`config.mk`:
```
export PLATFORM = asap7
export DESIGN_NAME = cc_jugabilidad_gen
export DESIGN_NICKNAME = d
export VERILOG_FILES = /design/src/rtl/cc_jugabilidad_gen.sv
export SDC_FILE = /design/constraint.sdc
export NUM_CORES = 1
export LEC_CHECK = 0
export BUFFER_PORTS_ARGS = -buffer_cell BUFx2_ASAP7_75t_R
export CORE_MARGIN = 2
export CORE_UTILIZATION = 40
export CORNER = WC
export DETAILED_ROUTE_END_ITERATION = 16
export RECOVER_POWER = 25
export SLEW_MARGIN = 40
export SYNTH_ARGS = -nofsm -noshare
export SYNTH_HDL_FRONTEND = slang
export SYNTH_SLANG_ARGS = --single-unit
```
`constraint.sdc`:
```
# times in ps, capacitances in fF
create_clock -name CC_JugabilidadGen_CLOCK_50 -period 1114 [get_ports CC_JugabilidadGen_CLOCK_50]
set_input_delay 55.7 -clock CC_JugabilidadGen_CLOCK_50 [delete_from_list [all_inputs] [get_ports CC_JugabilidadGen_CLOCK_50]]
set_output_delay 55.7 -clock CC_JugabilidadGen_CLOCK_50 [all_outputs]
set_load 5 [all_outputs]
```
`src/rtl/cc_jugabilidad_gen.sv`:
```
// ---------------------------------------------------------------------------
// cc_jugabilidad_gen
//
// Playability filter placed between the random row generator and the
// background shift registers. Each accepted load request either emits a
// "car row" (candidate row from the generator, with every channel
// guaranteed to contain a free run of at least MINGAP zero bits) or a
// blank row. SPACING blank rows follow every car row.
//
// Ports:
//   CC_JugabilidadGen_CLOCK_50          in   system clock
//   CC_JugabilidadGen_RESET_InLow       in   synchronous reset, active low
//   CC_JugabilidadGen_load_InLow        in   row request, active low level;
//                                            a falling edge is one request
//   CC_JugabilidadGen_data_InBUS        in   NCHAN*DATAWIDTH candidate rows
//   CC_JugabilidadGen_data_OutBUS       out  emitted row (0 when idle)
//   CC_JugabilidadGen_BackregsLoadInLow out  background load strobe, active
//                                            low, one cycle per emitted row
//   CC_JugabilidadGen_fixCount          out  count of rows needing a fix
//
// Optional feature: define CC_JUGABILIDAD_STATS_EN to build the saturating
// fixCount counter; otherwise fixCount is a constant zero.
// ---------------------------------------------------------------------------
module cc_jugabilidad_gen #(
    parameter int DATAWIDTH = 8,
    parameter int NCHAN     = 2,
    parameter int SPACING   = 1,
    parameter int MINGAP    = 2
) (
    input  logic                       CC_JugabilidadGen_CLOCK_50,
    input  logic                       CC_JugabilidadGen_RESET_InLow,
    input  logic                       CC_JugabilidadGen_load_InLow,
    input  logic [NCHAN*DATAWIDTH-1:0] CC_JugabilidadGen_data_InBUS,
    output logic [NCHAN*DATAWIDTH-1:0] CC_JugabilidadGen_data_OutBUS,
    output logic                       CC_JugabilidadGen_BackregsLoadInLow,
    output logic [15:0]                CC_JugabilidadGen_fixCount
);

    localparam int BUSW = NCHAN * DATAWIDTH;
    localparam int ROTW = (DATAWIDTH > 1) ? $clog2(DATAWIDTH) : 1;
    // Last legal start position of the cleared window.
    localparam logic [ROTW-1:0] ROT_MAX = ROTW'(DATAWIDTH - MINGAP);

    typedef enum logic [2:0] {
        S_IDLE,
        S_WAIT,
        S_CHECK,
        S_EMIT,
        S_BLANK
    } state_t;

    state_t          state_reg, state_next;
    logic [3:0]      blank_cnt_reg, blank_cnt_next;
    logic [ROTW-1:0] rot_pos_reg, rot_pos_next;
    logic            load_prev_reg;
    logic [BUSW-1:0] out_reg, out_next;

    logic                 trig;
    logic [DATAWIDTH-1:0] clear_mask;
    logic [BUSW-1:0]      fixed_row;
    logic [NCHAN-1:0]     chan_fixed;
    logic                 any_fix;

    // A request is the falling edge of the level strobe, so holding it low
    // yields a single request.
    assign trig = load_prev_reg & ~CC_JugabilidadGen_load_InLow;

    // Window of MINGAP bits starting at rot_pos; shared by all channels so
    // every channel fixed in the same row opens the same gap.
    always_comb begin
        clear_mask = '0;
        for (int b = 0; b < DATAWIDTH; b++) begin
            if ((b >= int'(rot_pos_reg)) && (b < int'(rot_pos_reg) + MINGAP)) begin
                clear_mask[b] = 1'b1;
            end
        end
    end

    for (genvar gi = 0; gi < NCHAN; gi++) begin : g_chan
        logic [DATAWIDTH-1:0] chan_row;
        logic                 needs_fix;

        assign chan_row = CC_JugabilidadGen_data_InBUS[gi*DATAWIDTH +: DATAWIDTH];

        // Longest run of zero bits anywhere in the channel row.
        always_comb begin
            int run_len;
            int best_len;
            run_len  = 0;
            best_len = 0;
            for (int b = 0; b < DATAWIDTH; b++) begin
                if (chan_row[b]) begin
                    run_len = 0;
                end else begin
                    run_len = run_len + 1;
                end
                if (run_len > best_len) begin
                    best_len = run_len;
                end
            end
            needs_fix = (best_len < MINGAP);
        end

        assign chan_fixed[gi] = needs_fix;
        assign fixed_row[gi*DATAWIDTH +: DATAWIDTH] =
            needs_fix ? (chan_row & ~clear_mask) : chan_row;
    end

    assign any_fix = |chan_fixed;

    always_ff @(posedge CC_JugabilidadGen_CLOCK_50) begin
        if (!CC_JugabilidadGen_RESET_InLow) begin
            state_reg     <= S_IDLE;
            blank_cnt_reg <= '0;
            rot_pos_reg   <= '0;
            load_prev_reg <= 1'b1;
            out_reg       <= '0;
        end else begin
            state_reg     <= state_next;
            blank_cnt_reg <= blank_cnt_next;
            rot_pos_reg   <= rot_pos_next;
            load_prev_reg <= CC_JugabilidadGen_load_InLow;
            out_reg       <= out_next;
        end
    end

    always_comb begin
        state_next                          = state_reg;
        blank_cnt_next                      = blank_cnt_reg;
        rot_pos_next                        = rot_pos_reg;
        out_next                            = out_reg;
        CC_JugabilidadGen_data_OutBUS       = '0;
        CC_JugabilidadGen_BackregsLoadInLow = 1'b1;

        case (state_reg)
            S_IDLE: begin
                state_next = S_WAIT;
            end
            S_WAIT: begin
                // Requests arriving in any other state are simply dropped.
                if (trig) begin
                    state_next = (blank_cnt_reg == 4'd0) ? S_CHECK : S_BLANK;
                end
            end
            S_CHECK: begin
                // The only cycle in which the input bus is sampled.
                out_next = fixed_row;
                if (any_fix) begin
                    rot_pos_next = (rot_pos_reg == ROT_MAX) ? '0 : rot_pos_reg + 1'b1;
                end
                state_next = S_EMIT;
            end
            S_EMIT: begin
                CC_JugabilidadGen_data_OutBUS       = out_reg;
                CC_JugabilidadGen_BackregsLoadInLow = 1'b0;
                blank_cnt_next                      = 4'(SPACING);
                state_next                          = S_WAIT;
            end
            S_BLANK: begin
                CC_JugabilidadGen_BackregsLoadInLow = 1'b0;
                blank_cnt_next                      = blank_cnt_reg - 1'b1;
                state_next                          = S_WAIT;
            end
            default: begin
                state_next = S_IDLE;
            end
        endcase
    end

`ifdef CC_JUGABILIDAD_STATS_EN
    logic [15:0] fix_count_reg;

    always_ff @(posedge CC_JugabilidadGen_CLOCK_50) begin
        if (!CC_JugabilidadGen_RESET_InLow) begin
            fix_count_reg <= '0;
        end else if ((state_reg == S_CHECK) && any_fix && (fix_count_reg != 16'hFFFF)) begin
            fix_count_reg <= fix_count_reg + 16'd1;
        end
    end

    assign CC_JugabilidadGen_fixCount = fix_count_reg;
`else
    assign CC_JugabilidadGen_fixCount = 16'h0000;
`endif

endmodule

```
==> results of run 1 <==
-- final cells by class --
type                    instances  area (um^2)  area share [%]
repair buffers                 39        2.843           11.40
flip-flops and latches         27        7.873           31.58
multi-input cells             106        10.38           41.64
inverters                      29        1.268           5.088
well taps                      54        1.575           6.316
tie cells                      16       0.6998           2.807
clock buffers                   4       0.2916           1.170
-- cell usage after synthesis --
library cell	count
AND3x4	1
DFFHQNx1	27
OA211x2	5
AO21x1	9
NOR2x1	21
BUFx4	1
OA21x2	3
OR2x2	2
AOI211x1	1
AOI21x1	4
INVx1	29
NAND2x1	18
OR3x1	4
AND3x1	7
AND2x2	6
XOR2x2	1
TIELOx1	1
AO32x1	16
BUFx6f	3
AO22x1	1
AND4x1	4
OAI21x1	2
BUFx3	2
AND4x2	1
BUFx2	38
-- metal layers --
metal | vias to the layer above | share of wire [%] | global-route usage [%]
M2 | 805 | 42 | 9.178
M4 | 30 | 7.2 | 1.556
M1 | 660 | - | -
M6 | 0 | 0 | 0
M7 | - | 0 | 0
M5 | 0 | 6.1 | 1.447
M3 | 83 | 44 | 7.539
-- critical path: cells and delay by family, from the launching register on --
family	cells	cell delay, ps
compound gates	1	56
simple gates	1	34
flops	1	125
buf+inv	3	176
-- power by group through the flow --
stage / Sequential, W / Combinational [W] / Clock (W)
floorplan: 0.0000250 / 0.00000740 / 0
global placement: 0.0000252 / 0.00000712 / 0
detailed placement: 0.0000252 / 0.00000713 / 0
CTS: 0.0000243 / 0.00000714 / 0.00000960
global route: 0.0000243 / 0.00000764 / 0.0000104
finish: 0.0000243 / 0.00000726 / 0.00000946
-- metrics by stage --
step,hold slack [ps],setup slack (ps),total power [W]
global placement,99.60,684.1,0.00003234
detailed placement,100.4,679.4,0.00003235
finish,4.977,590.4,0.00004098
floorplan,59.61,710.0,0.00003236
CTS,4.198,581.2,0.00004102
global route,0.1892,565.6,0.00004237
-- kinds of logic (layout without fill, tap and decap cells) --
kind of cell / Yosys count / after routing / share of synthesized area, %
buffers and inverters: 73 / 72 / 20.50
and+or+nand+nor: 64 / 64 / 25.03
AOI/OAI and AO/OA: 41 / 41 / 19.62
DFF: 27 / 27 / 33.96
other: 1 / 16 / 0.1887
xor gates and xnor gates: 1 / 1 / 0.6918
-- worst paths after layout --
kind / end / slack, ps / cells past startpoint
setup / recovery: CC_JugabilidadGen_BackregsLoadInLow / 590 / 5
hold / removal: out_reg[15] / 5 / 2
setup reg to reg: blank_cnt_reg[3] / 685 / 6
hold reg to reg: out_reg[15] / 100 / 2
-- timing repair --
action,4_1_cts,5_1_grt
hold endpoints to repair,0,3
hold buffers,0,3
resized for setup,0,0
==> metrics, run 1 <==
status finished clean; Cells after Synth 207; port bufs 35; clock share of power 23.1%; chip height 11.61 um; die footprint 134.8 um^2; Longest Clk Path Bufs 2; setup TNS 0 ps; M3 WL post-DR 204 um; f_max 1.910 GHz; vias per cell 5.738; max reg flops 16; Max VDD drop 0.4478 mV; setup repair bufs after CTS 0; synthesis-to-finish area growth 7.548%; clock root cell BUFx2; CP Launch Point state_reg[2]; Hold WC Path Type input port to flip-flop; Yosys cell types 25; Leak 287.2 nW; Vias 1578; M4 WL 33 um; launching point of the worst reg2reg path state_reg[2]; total wire length 460 um; Pint 0.00002890 W; WS Path Type flip-flop to output pin; Clk Latency, worst-skew pair 76 ps; CP max FO 18; worst endpoint data arrival time 468 ps; Layout fillers 325; H-tree lvl count 1; CP endpoint kind output pin; vias in the first global route 1537; CP max stage delay 125 ps; sw power 0.00001179 W; DRC 0; 1st-pass router iterations 3; initial DRC count 60; Final Hold Vio Count 0; warnings from Yosys 1; area post-placement 24.55 um^2; hold_sp CC_JugabilidadGen_data_InBUS[15]; Worst Skew 7.570 ps; most area-consuming cells after synthesis DFFHQNx1 (34%), BUFx2 (12%), AO32x1 (8.1%), NOR2x1 (7.9%), NAND2x1 (6.8%); DRT antenna net count 0; Initial Util 42.06%; io pins 52; Synth area leader DFFHQNx1; Final period util 47.00%; Final Instance Area 24.93 um^2; Antenna Cells 0; average size of a mapped cell 0.1120 um^2; Required @ worst endpoint 1058 ps; WL per Instance 1.673 um; Yosys top cell area share 33.96%; switch share 28.77%; Core ar. 55.11 um^2; GRT overflow 0; global-route wire length before repair 729 um; post-synthesis sequential area ratio 33.96%; Final min period 523.6 ps; Rows 27; unrepaired setup endpoints after global routing false; die extent in x 11.61 um; worst relative slew slack 51.23%; Final Net Count 241; Sequential Power Share 59.2%; FF+latch count, synth 27; CTS tree done; Least-Margin Pin Slew 156.1 ps; worst path cell trace INVx1 -> OR3x1 -> BUFx2 -> OA21x2 -> BUFx2; wl on M2 194 um; post-route insts no fill 275; Max Slew Vio Count 0; startpoint types flip-flop; total CTS buffers 3; RePlAce Congestion 0.5297; combinational share of power 17.7%; pin count of the biggest net entering global routing 19; placed cells 268; clock-pin slew on the worst setup and hold paths 70 ps; most frequent cells in the layout BUFx2 (43), INVx1 (29), DFFHQNx1 (27), NOR2x1 (21), NAND2x1 (18); gr usage total 4.045%; share of layout cells above drive strength 1 27.15%; Final Setup Violations 0; most used cell, CP BUFx2; mapped cell area 23.18 um^2; leading cell type in the layout, fill and taps excluded BUFx2; CTS Sinks 27; detailed placer's ending HPWL 365.3 um; Max Cap Viol 0; fin util 45.24%; CP max-delay cell DFFHQNx1; pwr dens 1644 nW/um^2
No activity file was read; power rests on OpenSTA's default activity.
==> run 2: changes to the inputs <==
--- a/config.mk
+++ b/config.mk
@@ -10,6 +10,7 @@
 export CORE_UTILIZATION = 40
 export CORNER = WC
 export DETAILED_ROUTE_END_ITERATION = 16
+export PLACE_DENSITY = 0.67
 export RECOVER_POWER = 25
 export SLEW_MARGIN = 40
 export SYNTH_ARGS = -nofsm -noshare
==> constraint.sdc (replaced) <==
# times in ps, capacitances in fF
create_clock -name CC_JugabilidadGen_CLOCK_50 -period 433 [get_ports CC_JugabilidadGen_CLOCK_50]
set_input_delay 21.65 -clock CC_JugabilidadGen_CLOCK_50 [delete_from_list [all_inputs] [get_ports CC_JugabilidadGen_CLOCK_50]]
set_output_delay 21.65 -clock CC_JugabilidadGen_CLOCK_50 [all_outputs]
set_load 5 [all_outputs]
==> run 2 against run 1 <==
Setup slack worse by 570 ps. Critical path type unchanged. Clock skew about the same. Design area up 12%. Critical path depth stayed put. Via count is 11% higher. Flip-flop and latch count unchanged.
==> metrics, run 2 (synthesized netlist as in run 1, its figures left out) <==
DRT antenna net count 0; Least-Margin Pin Slew 138.1 ps; Hold WC Path Type input port to flip-flop; global-route wire length before repair 809 um; Pint 0.00008371 W; placed cells 271; worst endpoint data arrival time 390 ps; post-route insts no fill 313; vias per cell 5.620; detailed placer's ending HPWL 368.7 um; H-tree lvl count 1; CTS Sinks 27; Vias 1759; Core ar. 55.11 um^2; chip height 11.61 um; f_max 2.431 GHz; setup TNS 0 ps; clock root cell BUFx2; Rows 27; Longest Clk Path Bufs 2; CP Launch Point state_reg[2]; area post-placement 24.77 um^2; total CTS buffers 3; leading cell type in the layout, fill and taps excluded BUFx2; Final Setup Violations 0; startpoint types flip-flop; Worst Skew 7.558 ps; max reg flops 16; Final Hold Vio Count 0; CP endpoint kind output pin; Antenna Cells 0; 1st-pass router iterations 2; clock-pin slew on the worst setup and hold paths 72 ps; WS Path Type flip-flop to output pin; Layout fillers 312; Max VDD drop 1.187 mV; Initial Util 42.06%; Buffers & Inverters on Critical Path 3; worst path cell trace INVx2 -> OR3x1 -> BUFx6f -> OA21x2 -> BUFx2; launching point of the worst reg2reg path state_reg[1]; Sequential Power Share 53.1%; die extent in x 11.61 um; Final period util 94.99%; clock share of power 26.6%; CP max stage delay 104 ps; io pins 52; sw power 0.00003205 W; pin count of the biggest net entering global routing 17; CP delay by family, top buffers and inverters; switch share 27.61%; initial DRC count 35; CP max FO 16; worst relative slew slack 56.84%; port bufs 35; most frequent cells in the layout BUFx2 (79), INVx1 (28), DFFHQNx1 (27), NOR2x1 (21), NAND2x1 (18); DRC 0; CTS tree done; status finished clean; GRT overflow 0; CP max-delay cell DFFHQNx1; Max Cap Viol 0; RePlAce Congestion 0.5318; gr usage total 4.510%; Final min period 411.3 ps; pwr dens 4158 nW/um^2; vias in the first global route 1753; Max Slew Vio Count 0; combinational share of power 20.3%; unrepaired setup endpoints after global routing false; share of layout cells above drive strength 1 38.22%; synthesis-to-finish area growth 20.44%; die footprint 134.8 um^2; hold_sp CC_JugabilidadGen_data_InBUS[7]; Final Net Count 279; fin util 50.66%; Required @ worst endpoint 411 ps; Leak 332.2 nW; WL per Instance 1.585 um; Final Instance Area 27.92 um^2; Clk Latency, worst-skew pair 77 ps; total wire length 496 um
-- run 2: cell type report --
cell class	instances	area (um^2)	share of cell area [%]
tap	54	1.575	5.640
inverter	29	1.283	4.595
timing repair buffer	77	5.686	20.37
sequential	27	7.873	28.20
clock buffer	4	0.4228	1.514
multi-input combinational	106	10.38	37.18
tie	16	0.6998	2.507
-- run 2: final timing paths --
kind / endpoint / slack, ps / cells past startpoint
max: CC_JugabilidadGen_BackregsLoadInLow / 22 / 5
min: out_reg[7] / 22 / 4
max reg2reg: rot_pos_reg[2] / 49 / 6
min reg2reg: out_reg[7] / 99 / 2
-- run 2: routing by layer --
layer | GRT usage [%] | wire [um] | vias up | part of all wire (%)
M1 | - | - | 736 | -
M2 | 8.745 | 184 | 896 | 37
M3 | 9.356 | 241 | 96 | 49
M4 | 1.468 | 35 | 31 | 7.1
M5 | 2.352 | 35 | 0 | 7.1
M6 | 0 | 0 | 0 | 0
M7 | 0 | 0 | - | 0
-- run 2: timing repair --
action	CTS	global route
pin swaps	0	1
hold buffers	35	1
hold endpoints to repair	20	1
gates resized for setup	2	3
setup buffers	2	0
endpoints found under the setup margin	16	16
-- run 2: power by group through the flow --
stage	Combinational, W	Sequential, W	Clock, W
after floorplan	0.0000186	0.0000641	0
after global placement	0.0000183	0.0000646	0
after detailed placement	0.0000184	0.0000646	0
after CTS	0.0000234	0.0000617	0.0000313
after global routing	0.0000248	0.0000619	0.0000331
final	0.0000236	0.0000617	0.0000308
-- run 2: worst min-delay path, delay by kind of cell --
kind                   cells  cell delay (ps)
AO/OA/AOI/OAI              1               33
buffers and inverters      3               78
-- run 2: through the flow --
step | worst slack (ps) | power [W] | hold slack (ps)
3_3_place_gp | 62.11 | 0.00008291 | 65.44
2_1_floorplan | 62.03 | 0.00008273 | 25.56
3_5_place_dp | 59.26 | 0.00008296 | 65.86
6_report | 21.70 | 0.0001161 | 22.17
4_1_cts | 2.443 | 0.0001163 | 2.747
5_1_grt | 2.623 | 0.0001197 | 16.56
==> run 3: changes to the inputs <==
--- a/config.mk
+++ b/config.mk
@@ -10,7 +10,6 @@
 export CORE_UTILIZATION = 40
 export CORNER = WC
 export DETAILED_ROUTE_END_ITERATION = 16
-export PLACE_DENSITY = 0.67
 export RECOVER_POWER = 25
 export SLEW_MARGIN = 40
 export SYNTH_ARGS = -nofsm -noshare
==> constraint.sdc (replaced) <==
# times in ps, capacitances in fF
create_clock -name CC_JugabilidadGen_CLOCK_50 -period 420 [get_ports CC_JugabilidadGen_CLOCK_50]
set_input_delay 21 -clock CC_JugabilidadGen_CLOCK_50 [delete_from_list [all_inputs] [get_ports CC_JugabilidadGen_CLOCK_50]]
set_output_delay 21 -clock CC_JugabilidadGen_CLOCK_50 [all_outputs]
set_load 5 [all_outputs]
==> run 3 against run 2 <==
Worst hold slack lost 2.8 ps. Design area increased by 2.0%. Clock power up 3%. First-iteration DRC count down 29%. Register-to-register slack worse by 30 ps. Non-clock buffer count up 5. Sequential share of layout area fell by 0.56 points. Combinational power rose by 6%. Largest power group unchanged.
==> metrics, run 3 (synthesized netlist as in run 1, its figures left out) <==
CP endpoint kind flip-flop; Final period util 95.32%; leading cell type in the layout, fill and taps excluded BUFx2; startpoint types flip-flop; Pint 0.00008678 W; Rows 27; setup TNS 0 ps; Antenna Cells 0; unrepaired setup endpoints after global routing false; clock root cell BUFx2; pwr dens 4227 nW/um^2; Leak 346.7 nW; DRC 0; share of layout cells above drive strength 1 39.77%; io pins 52; Max VDD drop 1.188 mV; Final Hold Vio Count 0; vias in the first global route 1746; gr usage total 4.453%; Layout fillers 301; most frequent cells in the layout BUFx2 (82), INVx1 (28), DFFHQNx1 (27), NOR2x1 (21), NAND2x1 (18); r2r setup slk 20 ps; worst relative slew slack 52.31%; total wire length 495 um; Clk Latency, worst-skew pair 79 ps; sw power 0.00003329 W; Sequential Power Share 52.8%; Final min period 400.3 ps; switch share 27.65%; initial DRC count 25; DRT antenna net count 0; clock share of power 26.4%; port bufs 35; max reg flops 16; CP max stage delay 103 ps; most used cell, CP BUFx2; Core ar. 55.11 um^2; GRT overflow 0; launching point of the worst reg2reg path state_reg[2]; CP max-delay cell DFFHQNx1; die footprint 134.8 um^2; Buffers & Inverters on Critical Path 2; Final Net Count 284; vias per cell 5.566; CTS Sinks 27; Max Slew Vio Count 0; detailed placer's ending HPWL 371.4 um; die extent in x 11.61 um; hold_ws 19.38 ps; CP delay by family, top simple AND/OR/NAND/NOR gates; worst path cell trace BUFx2 -> BUFx2 -> AND3x4 -> NOR2x1 -> AO32x1; clock-pin slew on the worst setup and hold paths 74 ps; hold_sp CC_JugabilidadGen_load_InLow; WS Path Type flip-flop to flip-flop; synthesis-to-finish area growth 22.89%; Required @ worst endpoint 476 ps; total CTS buffers 3; status finished clean; Max Cap Viol 0; Vias 1770; Final Setup Violations 0; placed cells 272; 1st-pass router iterations 2; CP Launch Point state_reg[2]; global-route wire length before repair 804 um; pin count of the biggest net entering global routing 17; Worst Skew 9.942 ps; RePlAce Congestion 0.5151; Initial Util 42.06%; CTS tree done; CP max FO 16; Least-Margin Pin Slew 152.6 ps; f_max 2.498 GHz; combinational share of power 20.7%; H-tree lvl count 1; fin util 51.69%; chip height 11.61 um; Longest Clk Path Bufs 2; Hold WC Path Type input port to flip-flop; WL per Instance 1.557 um; worst endpoint data arrival time 456 ps; post-route insts no fill 318
-- run 3: worst paths after layout --
check | to | cells past startpoint
worst max-delay path | out_reg[11] | 5
worst min-delay path | load_prev_reg | 4
worst max register to register | out_reg[11] | 5
worst min register to register | out_reg[6] | 2
-- run 3: area by class of cell --
cell class	count	area (um^2)	share of cell area, %
Clock buffer	4	0.4228	1.484
Inverter	29	1.283	4.504
Multi-Input combinational cell	106	10.50	36.85
Sequential cell	27	7.873	27.64
Tap cell	54	1.575	5.527
Tie cell	16	0.6998	2.457
Timing Repair Buffer	82	6.138	21.55
-- run 3: through the flow --
step | worst slack [ps] | cell area, um^2 | total power (W)
4_1_cts | 1.752 | 28.30 | 0.0001206
2_1_floorplan | 49.03 | 23.84 | 0.00008528
6_report | 19.66 | 28.49 | 0.0001204
3_5_place_dp | 68.49 | 24.86 | 0.00008565
3_3_place_gp | 68.05 | 24.86 | 0.00008572
5_1_grt | 0.9768 | 28.49 | 0.0001238
-- run 3: repair_timing --
action                     in CTS  in global routing
gates cloned                    1                  0
resized for setup               5                  3
setup buffers                   4                  2
hold endpoints to repair       20                  0
hold buffers                   36                  0
setup endpoints to repair      16                 17
pin swaps                       1                  1
-- run 3: worst register-to-register path, stage by stage, from the launching register on --
cell and delay [ps]:
DFFHQNx1 103, BUFx2 41, BUFx2 40, AND3x4 51, NOR2x1 73, AO32x1 70
-- run 3: layer usage --
layer,wire (um),vias to the layer above,global-route usage (%)
M4,33,30,1.644
M5,27,0,1.869
M1,-,746,-
M6,0,0,0
M7,0,-,0
M3,229,84,8.952
M2,204,910,9.173
-- run 3: power groups by stage --
stage | Combinational (W) | Sequential [W] | Clock (W)
after floorplan | 0.0000192 | 0.0000661 | 0
after global placement | 0.0000193 | 0.0000664 | 0
after detailed placement | 0.0000192 | 0.0000664 | 0
after CTS | 0.0000244 | 0.0000638 | 0.0000325
after global routing | 0.0000262 | 0.0000638 | 0.0000338
final | 0.0000250 | 0.0000636 | 0.0000318
